--- config.mk ---
export PLATFORM = ihp-sg13g2
export DESIGN_NAME = mac_result_drain
export DESIGN_NICKNAME = d
export VERILOG_FILES = /design/src/rtl/mac_result_drain.sv
export SDC_FILE = /design/constraint.sdc
export NUM_CORES = 1
export LEC_CHECK = 0
export BUFFER_PORTS_ARGS = -buffer_cell sg13g2_buf_1
export CAP_MARGIN = 15
export CORE_ASPECT_RATIO = 0.5
export CORE_MARGIN = 24
export CORE_UTILIZATION = 35
export CTS_CLUSTER_SIZE = 5
export DETAILED_ROUTE_END_ITERATION = 16
export PLACE_DENSITY = 0.56
export SLEW_MARGIN = 20
export SYNTH_ARGS = -nofsm -noshare
export SYNTH_HDL_FRONTEND = slang
export SYNTH_SLANG_ARGS = --single-unit
--- constraint.sdc ---
create_clock -name clk_i -period 4.34 [get_ports clk_i]
set_input_delay 0.217 -clock clk_i [delete_from_list [all_inputs] [get_ports clk_i]]
set_output_delay 0.217 -clock clk_i [all_outputs]
set_load 0.1 [all_outputs]
--- src/rtl/mac_result_drain.sv ---
// Result drain for the bit-serial matrix MAC: captures a finished accumulator tile,
// then requantizes and streams its elements out row-major, one per handshake beat.
module mac_result_drain #(
    parameter  int M         = 2,
    parameter  int N         = 2,
    parameter  int OUT_WIDTH = 8,
    localparam int RowW      = (M > 1) ? $clog2(M) : 1,
    localparam int ColW      = (N > 1) ? $clog2(N) : 1
) (
    input  logic                             clk_i,
    input  logic                             rst_ni,
    input  logic                             valid_i,
    output logic                             ready_o,
    input  logic [M-1:0][N-1:0][31:0]        data_i,
    input  logic [4:0]                       shift_i,
    input  logic                             round_i,
    output logic                             valid_o,
    input  logic                             ready_i,
    output logic signed [OUT_WIDTH-1:0]      data_o,
    output logic [RowW-1:0]                  row_o,
    output logic [ColW-1:0]                  col_o,
    output logic                             last_o,
    output logic                             busy_o
);

    localparam logic [0:0] IDLE   = 1'b0;
    localparam logic [0:0] STREAM = 1'b1;

    localparam logic signed [33:0] MaxVal = (34'sd1 <<< (OUT_WIDTH - 1)) - 34'sd1;
    localparam logic signed [33:0] MinVal = -(34'sd1 <<< (OUT_WIDTH - 1));

    logic [0:0]                 state;
    logic [M-1:0][N-1:0][31:0]  tileBuf;
    logic [4:0]                 shiftQ;
    logic                       roundQ;
    logic [RowW-1:0]            rowCnt;
    logic [ColW-1:0]            colCnt;

    logic                       atLast;
    logic                       beat;
    logic                       accept;
    logic signed [31:0]         elem;
    logic signed [33:0]         extElem;
    logic signed [33:0]         roundAdd;
    logic signed [33:0]         sum;
    logic signed [33:0]         shifted;
    logic signed [OUT_WIDTH-1:0] satVal;

    assign atLast  = (state == STREAM) && (rowCnt == RowW'(M - 1)) && (colCnt == ColW'(N - 1));
    assign valid_o = (state == STREAM);
    assign beat    = valid_o & ready_i;
    // A new tile may only land on the edge that retires the final element.
    assign ready_o = (state == IDLE) | (atLast & ready_i);
    assign accept  = valid_i & ready_o;

    assign busy_o  = valid_o;
    assign last_o  = atLast;
    assign row_o   = rowCnt;
    assign col_o   = colCnt;
    assign elem    = tileBuf[rowCnt][colCnt];

    // 34-bit datapath keeps the rounding add free of overflow before saturation.
    always_comb begin
        extElem  = {{2{elem[31]}}, elem};
        roundAdd = '0;
        if (roundQ && (shiftQ != 5'd0)) begin
            roundAdd = 34'sd1 <<< (shiftQ - 5'd1);
        end
        sum     = extElem + roundAdd;
        shifted = sum >>> shiftQ;
        if (shifted > MaxVal) begin
            satVal = OUT_WIDTH'(MaxVal);
        end else if (shifted < MinVal) begin
            satVal = OUT_WIDTH'(MinVal);
        end else begin
            satVal = OUT_WIDTH'(shifted);
        end
        data_o = (state == STREAM) ? satVal : '0;
    end

    always_ff @(posedge clk_i or negedge rst_ni) begin
        if (!rst_ni) begin
            state   <= IDLE;
            tileBuf <= '0;
            shiftQ  <= '0;
            roundQ  <= 1'b0;
            rowCnt  <= '0;
            colCnt  <= '0;
        end else if (accept) begin
            state   <= STREAM;
            tileBuf <= data_i;
            shiftQ  <= shift_i;
            roundQ  <= round_i;
            rowCnt  <= '0;
            colCnt  <= '0;
        end else if (beat) begin
            if (atLast) begin
                state  <= IDLE;
                rowCnt <= '0;
                colCnt <= '0;
            end else if (colCnt == ColW'(N - 1)) begin
                colCnt <= '0;
                rowCnt <= rowCnt + RowW'(1);
            end else begin
                colCnt <= colCnt + ColW'(1);
            end
        end
    end

endmodule
--- ihp-sg13g2_excerpts/config.mk ---
# From ihp-sg13g2/config.mk (excerpt)
# A value set with ?= is a default, which the design's own settings replace.
export DONT_USE_CELLS += \
sg13g2_lgcp_1 \
sg13g2_sighold \
sg13g2_slgcp_1 \
sg13g2_dfrbp_2
export CORE_MARGIN ?= 17.5
export PLACE_DENSITY ?= 0.65
export MIN_ROUTING_LAYER    ?= Metal2
export MAX_ROUTING_LAYER    ?= Metal5
--- ihp-sg13g2_excerpts/tech.lef ---
# From ihp-sg13g2/lef/sg13g2_tech.lef (excerpt)
LAYER Metal1
  TYPE ROUTING ;
  DIRECTION HORIZONTAL ;
  PITCH 0.42 ;
  WIDTH 0.16 ;
END Metal1
LAYER Metal2
  TYPE ROUTING ;
  DIRECTION VERTICAL ;
  PITCH 0.48 ;
  WIDTH 0.20 ;
END Metal2
LAYER Metal3
  TYPE ROUTING ;
  DIRECTION HORIZONTAL ;
  PITCH 0.42 ;
  WIDTH 0.20 ;
END Metal3
LAYER Metal4
  TYPE ROUTING ;
  DIRECTION VERTICAL ;
  PITCH 0.48 ;
  WIDTH 0.20 ;
END Metal4
LAYER Metal5
  TYPE ROUTING ;
  DIRECTION HORIZONTAL ;
  PITCH 0.42 ;
  WIDTH 0.20 ;
END Metal5
# From ihp-sg13g2/lef/sg13g2_stdcell.lef (excerpt)
SITE CoreSite
  CLASS CORE ;
  SIZE 0.48 BY 3.78 ;
END CoreSite
--- ihp-sg13g2_excerpts/setRC.tcl ---
# From ihp-sg13g2/setRC.tcl (excerpt)
# Resistance in kohm and capacitance in pF, per um of wire. Final timing uses extracted values instead.
set_layer_rc -layer Metal2 -resistance 2.53519E-03 -capacitance 1.69121E-04
set_layer_rc -layer Metal3 -resistance 1.54329E-03 -capacitance 1.82832E-04
set_layer_rc -layer Metal4 -resistance 6.31424E-04 -capacitance 1.66454E-04
set_layer_rc -layer Metal5 -resistance 6.84051E-04 -capacitance 8.57431E-05
set_wire_rc -signal -resistance 2.07259E-03 -capacitance 1.73072E-04
set_wire_rc -clock -resistance 2.48603E-03 -capacitance 1.44812E-04
--- ihp-sg13g2_excerpts/cells.lib ---
/* An excerpt, not the whole library; the values are those that the flow read. It holds, for a
   selection of cell families, the type with the most instances after synthesis of the first run. It
   also covers part of the worst setup path after layout of the first run. Some of that path's arcs
   have their delay table, in full. Of an arc's conditions, only those that set its delay on the
   path are kept. Everything else is left out. */
/* ihp-sg13g2/lib/sg13g2_stdcell_typ_1p20V_25C.lib */
library (sg13g2_stdcell_typ_1p20V_25C) {
  delay_model : table_lookup;
  capacitive_load_unit (1,pf);
  leakage_power_unit : "1pW";
  time_unit : "1ns";
  voltage_unit : "1V";
  input_threshold_pct_fall : 50;
  input_threshold_pct_rise : 50;
  nom_temperature : 25;
  nom_voltage : 1.2;
  output_threshold_pct_fall : 50;
  output_threshold_pct_rise : 50;
  slew_lower_threshold_pct_fall : 20;
  slew_lower_threshold_pct_rise : 20;
  slew_upper_threshold_pct_fall : 80;
  slew_upper_threshold_pct_rise : 80;
  operating_conditions (sg13g2_stdcell_typ_1p20V_25C) {
    process : 1;
    temperature : 25;
    voltage : 1.2;
  }
  lu_table_template (TIMING_DELAY_7x7ds1) {
    variable_1 : input_net_transition;
    variable_2 : total_output_net_capacitance;
  }
  cell (sg13g2_a221oi_1) {
    area : 14.5152;
    pin (Y) {
      direction : "output";
      function : "!((A1*A2)+(B1*B2)+C1)";
      timing () {
        related_pin : "A1";
        timing_sense : negative_unate;
        timing_type : combinational;
        when : "(A2 * B1 * !B2 * !C1)";
        cell_rise (TIMING_DELAY_7x7ds1) {
          index_1 ("0.0186, 0.0966, 0.174, 0.3294, 0.6408, 1.263, 2.5074");
          index_2 ("0.001, 0.0234, 0.039, 0.0648, 0.108, 0.18, 0.3");
          values ( \
            "0.10679, 0.30735, 0.444921, 0.671691, 1.05128, 1.68375, 2.7378", \
            "0.135137, 0.3378, 0.475713, 0.703604, 1.08316, 1.71695, 2.77014", \
            "0.154811, 0.360753, 0.498959, 0.72667, 1.1073, 1.73988, 2.79421", \
            "0.183059, 0.401952, 0.541986, 0.770378, 1.15091, 1.784, 2.83895", \
            "0.219355, 0.471195, 0.61993, 0.854234, 1.2376, 1.87153, 2.92674", \
            "0.256057, 0.574737, 0.74316, 0.998888, 1.39894, 2.04265, 3.09675", \
            "0.29415, 0.717137, 0.92849, 1.22462, 1.67253, 2.3567, 3.43885" \
          );
        }
      }
    }
    pin (A1) {
      direction : "input";
      capacitance : 0.00296655;
    }
    pin (A2) {
      direction : "input";
      capacitance : 0.00300247;
    }
    pin (B1) {
      direction : "input";
      capacitance : 0.00292453;
    }
    pin (B2) {
      direction : "input";
      capacitance : 0.00302059;
    }
    pin (C1) {
      direction : "input";
      capacitance : 0.0028559;
    }
  }
  cell (sg13g2_buf_2) {
    area : 9.072;
    pin (X) {
      direction : "output";
      function : "A";
      timing () {
        related_pin : "A";
        timing_sense : positive_unate;
        timing_type : combinational;
        cell_fall (TIMING_DELAY_7x7ds1) {
          index_1 ("0.0186, 0.0966, 0.174, 0.3294, 0.6408, 1.263, 2.5074");
          index_2 ("0.001, 0.0468, 0.078, 0.1296, 0.216, 0.36, 0.6");
          values ( \
            "0.0610477, 0.122568, 0.157706, 0.215185, 0.311077, 0.470558, 0.736255", \
            "0.0973287, 0.160149, 0.195372, 0.252816, 0.348678, 0.508213, 0.773823", \
            "0.121182, 0.185907, 0.221283, 0.278717, 0.374545, 0.533945, 0.799671", \
            "0.154834, 0.224317, 0.259635, 0.317004, 0.4127, 0.572011, 0.837483", \
            "0.200369, 0.278554, 0.314848, 0.371552, 0.466412, 0.625818, 0.890958", \
            "0.25536, 0.348347, 0.386094, 0.442896, 0.537948, 0.696205, 0.961124", \
            "0.323575, 0.436744, 0.478766, 0.539276, 0.635419, 0.794093, 1.05872" \
          );
        }
      }
    }
    pin (A) {
      direction : "input";
      capacitance : 0.00261926;
    }
  }
  cell (sg13g2_dfrbpq_1) {
    area : 48.9888;
    cell_leakage_power : 510.516;
    pin (Q) {
      direction : "output";
      function : "IQ";
    }
    pin (CLK) {
      direction : "input";
      capacitance : 0.00276968;
    }
    pin (D) {
      direction : "input";
      capacitance : 0.00141962;
    }
    pin (RESET_B) {
      direction : "input";
      capacitance : 0.00508666;
    }
    ff (IQ,IQN) {
      clear : "RESET_B'";
      clocked_on : "CLK";
      next_state : "D";
    }
  }
  cell (sg13g2_mux2_1) {
    area : 18.144;
    cell_leakage_power : 246.339;
    pin (X) {
      direction : "output";
      function : "(!S*A0)+(S*A1)";
    }
    pin (A0) {
      direction : "input";
      capacitance : 0.00278055;
    }
    pin (A1) {
      direction : "input";
      capacitance : 0.00288461;
    }
    pin (S) {
      direction : "input";
      capacitance : 0.00505031;
    }
  }
  cell (sg13g2_nand2_2) {
    area : 10.8864;
    pin (Y) {
      direction : "output";
      function : "!(A*B)";
      timing () {
        related_pin : "B";
        timing_sense : negative_unate;
        timing_type : combinational;
        cell_fall (TIMING_DELAY_7x7ds1) {
          index_1 ("0.0186, 0.0966, 0.174, 0.3294, 0.6408, 1.263, 2.5074");
          index_2 ("0.001, 0.0468, 0.078, 0.1296, 0.216, 0.36, 0.6");
          values ( \
            "0.0335398, 0.133185, 0.199677, 0.309473, 0.493418, 0.799786, 1.31017", \
            "0.0573555, 0.170153, 0.237361, 0.347459, 0.53152, 0.838136, 1.34871", \
            "0.0707263, 0.201703, 0.271956, 0.383336, 0.567648, 0.874229, 1.38559", \
            "0.0874377, 0.253501, 0.332187, 0.450887, 0.638709, 0.946017, 1.45676", \
            "0.109149, 0.33448, 0.431088, 0.567201, 0.771483, 1.08904, 1.60204", \
            "0.141235, 0.454795, 0.580609, 0.752435, 0.993675, 1.34648, 1.8855", \
            "0.190172, 0.620193, 0.797667, 1.02807, 1.33693, 1.76615, 2.37824" \
          );
        }
      }
    }
    pin (A) {
      direction : "input";
      capacitance : 0.00559162;
    }
    pin (B) {
      direction : "input";
      capacitance : 0.00571313;
    }
  }
  cell (sg13g2_o21ai_1) {
    area : 9.072;
    cell_leakage_power : 126.64;
    pin (Y) {
      direction : "output";
      function : "!((A1+A2)*B1)";
    }
    pin (A1) {
      direction : "input";
      capacitance : 0.00337155;
    }
    pin (A2) {
      direction : "input";
      capacitance : 0.0033406;
    }
    pin (B1) {
      direction : "input";
      capacitance : 0.00320963;
    }
  }
}
# Use of the excerpt's cells after synthesis of the first run
# synth_cells_by_type
cell_type	n	total_area_um2
mux2_1	165	2993.8
dfrbpq_1	137	6711.5
o21ai_1	136	1233.8
buf_2	53	480.8
a221oi_1	24	348.4
other types (33)	897	10067.3
total	1412	21835.5

# Worst setup path after layout of the first run, arc by arc
# Extracted parasitics: loads include the wires, and delays are computed at the effective capacitance, not at the whole load.
# layout_launch
path_type	register to output
launch_clock_arrival_ns	0.2769
# layout_arcs
cell_type	arc	edge_in_out	wire_delay_in_ns	in_slew_ns	fanout	output_load_pF	cell_delay_ns
dfrbpq_2	CLK -> Q	rise -> rise	0.0000	0.0190	4	0.0397	0.2277
buf_8	A -> X	rise -> rise	0.0009	0.0906	7	0.0834	0.1222
buf_2	A -> X	rise -> rise	0.0028	0.0554	4	0.0400	0.1336
mux4_1	S0 -> X	rise -> rise	0.0002	0.0904	7	0.0317	0.2601
a21o_1	A2 -> X	rise -> rise	0.0008	0.1421	1	0.0060	0.1481
a21oi_1	A2 -> Y	rise -> fall	0.0001	0.0412	2	0.0108	0.0944
o21ai_1	A2 -> Y	fall -> rise	0.0002	0.1014	2	0.0146	0.1895
nand2_2	B -> Y	rise -> fall	0.0002	0.1783	7	0.0356	0.1700
a221oi_1	A1 -> Y	fall -> rise	0.0010	0.1342	1	0.0126	0.2500
buf_2	A -> X	rise -> rise	0.0002	0.2167	6	0.0277	0.1701
buf_1	A -> X	rise -> rise	0.0005	0.0706	7	0.0268	0.1474
or3_1	C -> X	rise -> rise	0.0002	0.1155	3	0.0117	0.1304
a221oi_1	A2 -> Y	rise -> fall	0.0001	0.0588	2	0.0141	0.1322
mux4_1	A1 -> X	fall -> fall	0.0003	0.1308	4	0.0232	0.2818
mux4_1	A3 -> X	fall -> fall	0.0008	0.0996	3	0.0175	0.2625
or4_1	A -> X	fall -> fall	0.0003	0.0856	1	0.0053	0.2254
a221oi_1	C1 -> Y	fall -> rise	0.0001	0.0497	1	0.0052	0.1034
a21o_1	A1 -> X	rise -> rise	0.0001	0.1322	1	0.0040	0.1378
a22oi_1	B1 -> Y	rise -> fall	0.0000	0.0340	1	0.0042	0.0580
buf_2	A -> X	fall -> fall	0.0000	0.0808	7	0.0450	0.1497
a21oi_2	B1 -> Y	fall -> rise	0.0004	0.0818	1	0.0133	0.0999
buf_8	A -> X	rise -> rise	0.0002	0.0859	1	0.1032	0.1278
# layout_path_end
t_arrival_ns	3.9101
required_time_ns	4.1230
slack_ns	0.2129

==> results of run 1 <==
[per-stage QoR]
step	std cells	instance area (µm²)
CTS	1624	24900
finish	1657	25300
detailed placement	1561	22600
global placement	1561	22600
floorplan	1412	21800
global route	1657	25300
[per-layer routing]
layer	up-vias	part of all wire	routed length, µm	GRT usage
Metal1	5657	-	-	-
Metal2	5413	0.51	29900	0.190
Metal3	308	0.45	26300	0.136
Metal4	21	0.028	1640	0.00116
Metal5	-	0.0054	315	0.00147
[tightest hold or removal path, delay by kind of cell]
family                 cells  cell delay, ps
buffers and inverters      1              50
and+or+nand+nor            1              30
AOI/OAI and AO/OA          1              40
[cell usage after synthesis, drive strengths merged]
| library cell | instances |
|---|---|
| nor3 | 55 |
| a22oi | 21 |
| nor2b | 13 |
| nor4 | 15 |
| xnor2 | 43 |
| mux4 | 49 |
| or4 | 8 |
| a21o | 27 |
| nand3 | 45 |
| nand2 | 102 |
| nand2b | 23 |
| or2 | 19 |
| or3 | 12 |
| nand3b | 17 |
| buf | 189 |
| dfrbpq | 137 |
| nand4 | 20 |
| and2 | 28 |
| mux2 | 165 |
| nor2 | 110 |
| xor2 | 7 |
| and4 | 8 |
| and3 | 16 |
| inv | 31 |
| a21oi | 92 |
| o21ai | 136 |
| a221oi | 24 |
[logic make-up after synthesis]
kind of cell	synth area share
compound gates	0.139
buf+inv	0.0926
flops	0.307
mux	0.223
simple gates	0.205
xor+xnor	0.0332
[layout make-up]
type | instances | area, µm²
Fill cell | 3844 | 36000
Multi-Input combinational cell | 1055 | 13200
Sequential cell | 137 | 6720
Timing Repair Buffer | 376 | 2960
Clock buffer | 49 | 2220
Inverter | 31 | 172
Clock inverter | 9 | 49.0
[sequential cells by signal, indices dropped and copies added (netlist names)]
name,cells
busy_o,1
col_o,1
roundQ,1
row_o,1
shiftQ,5
tileBuf,128
[worst max-delay path by stage]
stage,depth (start not counted),slack (ps),to,from
global route,23,-40,data_o[5],row_o
finish,21,210,data_o[5],row_o
CTS,22,3,data_o[5],row_o
floorplan,23,450,data_o[0],row_o
detailed placement,22,250,data_o[5],col_o
global placement,23,320,data_o[4],row_o
[timing repair]
action                                 CTS  global route
endpoints found under the hold margin    0             0
pin swaps                                2            16
gates resized for setup                  2            31
setup endpoints to repair                7             7
setup buffers                            5            33
==> impl_metrics.json, run 1 <==
{
  "cts_sinks": 137,
  "maxCapViolCount": 0,
  "setup_tns_ps": 0,
  "crit_fanout": 7,
  "wl_per_cell_um": 35.1,
  "numCtsBuffers": 49,
  "num_antenna_cells": 0,
  "yosysSeqAreaShare": 0.307,
  "final_cell_mix": "buf_1, mux2_1, o21ai_1",
  "avgSynthCellArea_um2": 15.5,
  "fin_ws_ps": 213,
  "synth_warnings": 1,
  "vias": 11400,
  "endpoint_kind": "output pin",
  "failed_checks": "max-fanout violations",
  "crit_path_start_kind": "flop",
  "skew_ps": 14.3,
  "ys_types": 38,
  "cts_root_buf": "buf_16",
  "crit_chain": "buf_8 > buf_2 > mux4_1 > a21o_1 > a21oi_1 > o21ai_1 > nand2_2 > a221oi_1 > buf_2 > buf_1 > or3_1 > a221oi_1 > mux4_1 > mux4_1 > or4_1 > a221oi_1 > a21o_1 > a22oi_1 > buf_2 > a21oi_2 > buf_8",
  "worst_path_dominant_cell_family": "compound AO/OA/AOI/OAI gates",
  "wirelength_mm": 58.1,
  "setup_viol": 0,
  "hold_path_depth": 3,
  "die_area_mm2": 0.0901,
  "hold_viol_final": 0,
  "cts_tree": "done",
  "cts_hold_buf": 0,
  "ios": 152,
  "slowest_delay_ps": 280,
  "clock_latency_ps": 290,
  "syn_area_mm2": 0.0218,
  "finalCoreUtilization": 0.412,
  "hp-class": "input port to flop",
  "drt_pass1_iterations": 5,
  "hp-start": "shift_i[3]",
  "min_period_ps": 4130,
  "drcViolationCount": 0,
  "worst_r2r_endpoint": "tileBuf[13]",
  "maxSlewHeadroom": 0.817,
  "drv_fanout": 1,
  "portBuffers": 151,
  "clk_pin_slew_ps": 20,
  "cts_max_level": 5,
  "final_common_cell": "buf_1",
  "dpl_worst_slack_ps": 252,
  "drtIter0Drc": 640,
  "gr-total-overflow": 0,
  "fmaxAchievable_mhz": 242,
  "cp_slowest_cell": "mux4_1",
  "nets": 1788,
  "first_global_vias": 11800,
  "antenna_found_initial": 0,
  "postSynthCellCount": 1412,
  "synth_area_leaders": "dfrbpq_1, mux2_1, mux4_1, o21ai_1, nor2_1",
  "viasPerCell": 6.88,
  "drive_above_1_share": 0.0779,
  "routabilityCongestion": 0.523,
  "coreArea_mm2": 0.0613,
  "path_buf_inv": 6,
  "synth_top_area_frac": 0.307,
  "drv_slew": 0,
  "die_w_um": 401,
  "critPathArrivalTime_ps": 3910,
  "area_growth_pct": 15.9,
  "timing.final.crit_share": 0.951,
  "required_ps": 4120,
  "syn_nets": 1550,
  "n_tap_cell": 0,
  "synth_area_leader_cell": "dfrbpq_1",
  "worst_pin_slew_ps": 459,
  "cts_buffer_depth": 3,
  "row_count": 46,
  "r2r-start": "col_o",
  "worst-setup-path-type": "flop to output pin",
  "die_y_um": 225,
  "status": "complete, but fails checks",
  "antenna_left": 0,
  "grt_usage": 0.0810,
  "r2r_setup_slack_ps": 2240,
  "ys_seq_elements": 137,
  "holdWs_ps": 94.2,
  "ff2ff_path_depth": 9,
  "grt_max_degree": 17,
  "grt_pass1_wl_mm": 85.5,
  "start_util": 0.356,
  "dp_hpwl_mm": 47.0,
  "hold_end": "shiftQ[3]"
}
Power of run 1 is not shown: default switching activity piles up to over one toggle a cycle in this logic, so the estimate is an artifact.
==> inputs of run 2 (changes only) <==
PLACE_DENSITY = 0.62   (was 0.56)
==> impl_metrics.json, run 2 (synthesis gave the netlist of run 1 again) <==
{
  "final_common_cell": "buf_1",
  "postPlaceCellArea_mm2": 0.0225,
  "worst_pin_slew_ps": 510,
  "die_y_um": 225,
  "dp_hpwl_mm": 46.7,
  "endpoint_kind": "output pin",
  "nets": 1771,
  "ff2ff_path_depth": 11,
  "wl_per_cell_um": 34.9,
  "cts_sinks": 137,
  "viasPerCell": 7.04,
  "drv_fanout": 1,
  "crit_start": "shiftQ[2]",
  "failed_checks": "max-fanout violations",
  "start_util": 0.356,
  "top_regs": "tileBuf: 128 flops, shiftQ: 5 flops",
  "hp-class": "input port to flop",
  "coreArea_mm2": 0.0613,
  "die_w_um": 401,
  "drt_pass1_iterations": 5,
  "crit_fanout": 8,
  "antenna_left": 0,
  "metal3_wirelength_mm": 25.2,
  "hold_viol_final": 0,
  "required_ps": 4120,
  "status": "complete, but fails checks",
  "n_tap_cell": 0,
  "fmaxAchievable_mhz": 240,
  "clock_latency_ps": 280,
  "grt_max_degree": 17,
  "vias": 11500,
  "cts_buffer_depth": 3,
  "final_cell_mix": "buf_1, mux2_1, o21ai_1, dfrbpq_1, nor2_1",
  "grt_pass1_wl_mm": 84.8,
  "finalNonFillerCells": 1640,
  "fin_area_mm2": 0.0251,
  "die_area_mm2": 0.0901,
  "setup_viol": 0,
  "worst-setup-path-type": "flop to output pin",
  "cts_tree": "done",
  "r2r-start": "col_o",
  "crit_path_start_kind": "flop",
  "dpl_worst_slack_ps": 67.2,
  "clk_pin_slew_ps": 20,
  "fillCellCount": 3737,
  "worst_r2r_endpoint": "tileBuf[119]",
  "drive_above_1_share": 0.0720,
  "placed_cells": 1551,
  "maxSlewHeadroom": 0.797,
  "fin_ws_ps": 171,
  "r2r_setup_slack_ps": 1910,
  "drv_slew": 0,
  "min_period_ps": 4170,
  "num_antenna_cells": 0,
  "grt_usage": 0.0801,
  "cts_hold_buf": 0,
  "seq_area_mm2": 0.00671,
  "portBuffers": 151,
  "cts_max_level": 5,
  "first_global_vias": 11600,
  "skew_ps": 6.48,
  "top_register": "tileBuf",
  "row_count": 46,
  "ios": 152,
  "largest_reg_flops": 128,
  "dr_wl_metal4_mm": 2.63,
  "cts_root_buf": "buf_16",
  "critPathArrivalTime_ps": 3950,
  "maxCapViolCount": 0,
  "numCtsBuffers": 49,
  "gr-total-overflow": 0,
  "antenna_found_initial": 0,
  "area_growth_pct": 15.0,
  "wirelength_mm": 57.2,
  "cp-endpoint": "data_o[3]",
  "multi_input_area_mm2": 0.0131,
  "drt-metal2-wl_mm": 29.3,
  "timing.final.crit_share": 0.961,
  "drcViolationCount": 0,
  "drtIter0Drc": 786,
  "routabilityCongestion": 0.533
}
[run 2: cell count changes in the layout (fill, tap and decap cells not counted), moves of 2 or more]
cell,before,now
buf_1,340,323
buf_4,2,7
buf_8,11,8
nor3_1,43,46
nor3_2,12,9
and2_1,25,27
and2_2,3,1
buf_2,23,21
nand2b_1,21,23
nand2b_2,2,0
[run 2: repair_timing]
action,in CTS,in global routing
pin swaps,2,14
setup buffers,4,27
gates resized for setup,0,18
setup endpoints to repair,7,7
[run 2: cell type report]
type | count | share of cell area
repair buffers | 359 | 0.113
clock buffers | 49 | 0.0885
multi-input cells | 1055 | 0.523
clock inverters | 9 | 0.00195
inverters | 31 | 0.00679
flip-flops and latches | 137 | 0.267
[run 2: per-layer routing]
metal   vias to the layer above  global-route usage  share of wire
Metal1                     5615                   -              -
Metal2                     5522               0.196           0.51
Metal3                      391               0.129           0.44
Metal4                       14             0.00186          0.046
Metal5                        -            0.000189         0.0020
[run 2: worst max-delay path: stages, from the launching register on]
cell	delay [ps]
dfrbpq_1	240
buf_1	190
nand2b_1	230
nor3_1	330
nand3b_1	150
nand3_1	70
buf_4	110
nand4_1	120
a221oi_1	120
buf_2	140
buf_1	80
o21ai_1	140
a221oi_1	280
o21ai_1	140
or3_2	220
mux4_1	230
or4_1	220
a221oi_1	130
a21o_1	150
a22oi_1	60
buf_4	120
a21oi_2	80
buf_8	120
[run 2: how the worst min path moves through the flow]
stage | cells after the start | endpoint | startpoint | slack [ps]
finish | 3 | shiftQ[3] | shift_i[3] | 90
global route | 3 | shiftQ[3] | shift_i[3] | 70
CTS | 3 | shiftQ[3] | shift_i[3] | 70
detailed placement | 1 | tileBuf[114] | tileBuf[114] | 310
global placement | 1 | tileBuf[56] | tileBuf[56] | 310
floorplan | 1 | tileBuf[65] | tileBuf[65] | 300
[run 2: metrics by stage]
step | hold slack (ps) | utilization | setup TNS, ps
final | 90.1 | 0.409 | 0
after global routing | 73.9 | 0.409 | -423
after CTS | 73.1 | 0.405 | 0
after detailed placement | 309 | 0.367 | 0
after global placement | 308 | 0.367 | 0
after floorplan | 299 | - | 0
Power of run 2 is left out for the same reason.
==> inputs of run 3 (changes only) <==
CORE_MARGIN = unset   (was 24)
PLACE_DENSITY = 0.57   (was 0.62)
==> impl_metrics.json, run 3 (synthesis gave the netlist of run 1 again) <==
{
  "status": "complete, but fails checks",
  "failed_checks": "max-fanout violations",
  "coreArea_mm2": 0.0613,
  "grt_usage": 0.0872,
  "portBuffers": 151,
  "worst_path_most_repeated_cell": "buf_1",
  "worst_r2r_endpoint": "tileBuf[74]",
  "timing.final.crit_share": 0.954,
  "n_tap_cell": 0,
  "start_util": 0.356,
  "row_count": 46,
  "slowest_delay_ps": 300,
  "routabilityCongestion": 0.519,
  "setup_tns_ps": 0,
  "required_ps": 4120,
  "dp_hpwl_mm": 45.8,
  "postPlaceCellArea_mm2": 0.0226,
  "setup_viol": 0,
  "num_antenna_cells": 0,
  "die_y_um": 212,
  "dpl_worst_slack_ps": 176,
  "clk_pin_slew_ps": 20,
  "hold_viol_final": 0,
  "viasPerCell": 6.83,
  "grt_pass1_wl_mm": 83.8,
  "crit_path_start_kind": "flop",
  "nets": 1789,
  "drive_above_1_share": 0.0742,
  "worst_pin_slew_ps": 512,
  "cts_max_level": 5,
  "wirelength_mm": 56.6,
  "critPathArrivalTime_ps": 3930,
  "metal3_wirelength_mm": 26.1,
  "cp_slowest_cell": "o21ai_1",
  "r2r_setup_slack_ps": 2070,
  "drv_slew": 0,
  "ff2ff_path_depth": 10,
  "clock_latency_ps": 290,
  "drt_pass1_iterations": 5,
  "fmaxAchievable_mhz": 241,
  "die_w_um": 388,
  "first_global_vias": 11600,
  "ios": 152,
  "die_area_mm2": 0.0822,
  "crit_fanout": 8,
  "fin_area_mm2": 0.0253,
  "dr_wl_metal4_mm": 2.03,
  "numCtsBuffers": 49,
  "largest_reg_flops": 128,
  "crit_start": "shiftQ[0]",
  "maxSlewHeadroom": 0.796,
  "hp-class": "input port to flop",
  "r2r-start": "col_o",
  "crit_chain": "buf_2 > buf_1 > buf_1 > or2_1 > nand4_1 > o21ai_1 > a21o_1 > a21o_1 > buf_1 > buf_1 > or3_1 > nand4_1 > mux2_1 > nor3_1 > a221oi_1 > nand3_1 > a221oi_1 > nand4_1 > o21ai_1 > buf_4 > a21oi_2 > buf_8",
  "final_cell_mix": "buf_1, mux2_1, o21ai_1, dfrbpq_1, nor2_1",
  "wl_per_cell_um": 34.1,
  "cts_buffer_depth": 3,
  "fin_ws_ps": 198,
  "drtIter0Drc": 737,
  "grt_max_degree": 17,
  "drcViolationCount": 0,
  "skew_ps": 9.81,
  "gr-total-overflow": 0,
  "antenna_found_initial": 0,
  "worst-setup-path-type": "flop to output pin",
  "drv_fanout": 1,
  "cts_tree": "done",
  "min_period_ps": 4140,
  "vias": 11300,
  "top_register": "tileBuf",
  "final_common_cell": "buf_1",
  "endpoint_kind": "output pin",
  "antenna_left": 0,
  "cp-endpoint": "data_o[6]",
  "area_growth_pct": 16.0,
  "cts_root_buf": "buf_16",
  "cts_sinks": 137,
  "maxCapViolCount": 0,
  "drt-metal2-wl_mm": 28.4,
  "top_regs": "tileBuf: 128 flops, shiftQ: 5 flops"
}
## run 3: final cells by class
cell class | instances | area [µm²]
clock inverter | 9 | 49.0
clock buffer | 49 | 2220
fill | 3752 | 36000
inverter | 31 | 171
timing repair buffer | 377 | 3030
sequential | 137 | 6710
multi-input combinational | 1055 | 13200
## run 3: what timing repair did
action | CTS | global route
gates resized for setup | 2 | 23
setup endpoints to repair | 7 | 7
setup buffers | 5 | 38
hold buffers | 0 | 0
pin swaps | 1 | 18
## run 3: worst min path at each step
stage                startpoint  cells after the start  slack, ps           end
global route        data_i[113]                      2         60  tileBuf[113]
finish               shift_i[4]                      3         90     shiftQ[4]
detailed placement  tileBuf[14]                      1        310   tileBuf[14]
global placement     tileBuf[0]                      1        310    tileBuf[0]
CTS                  shift_i[4]                      3         70     shiftQ[4]
floorplan           tileBuf[65]                      1        300   tileBuf[65]
## run 3: stage by stage
stage	hold slack (ps)	cells	utilization
after floorplan	299	1412	-
after global placement	309	1557	0.369
after detailed placement	309	1557	0.369
after CTS	66.6	1620	0.406
after global routing	64.9	1658	0.413
final	89.2	1658	0.413
## run 3: worst max-delay path, delay by kind of cell, from the launching register on
kind / cells / cell delay [ps]
AO/OA/AOI/OAI: 7 / 1150
AND/OR/NAND/NOR: 7 / 920
buffers and inverters: 7 / 1090
multiplexers: 1 / 220
flip-flops: 1 / 260
## run 3: per-layer routing
| layer | share of wire | global-route usage | vias up |
|---|---|---|---|
| Metal5 | 0.0019 | 0 | - |
| Metal4 | 0.036 | 0.000358 | 17 |
| Metal3 | 0.46 | 0.149 | 359 |
| Metal2 | 0.50 | 0.205 | 5293 |
| Metal1 | - | - | 5648 |
Power of run 3 is left out for the same reason.
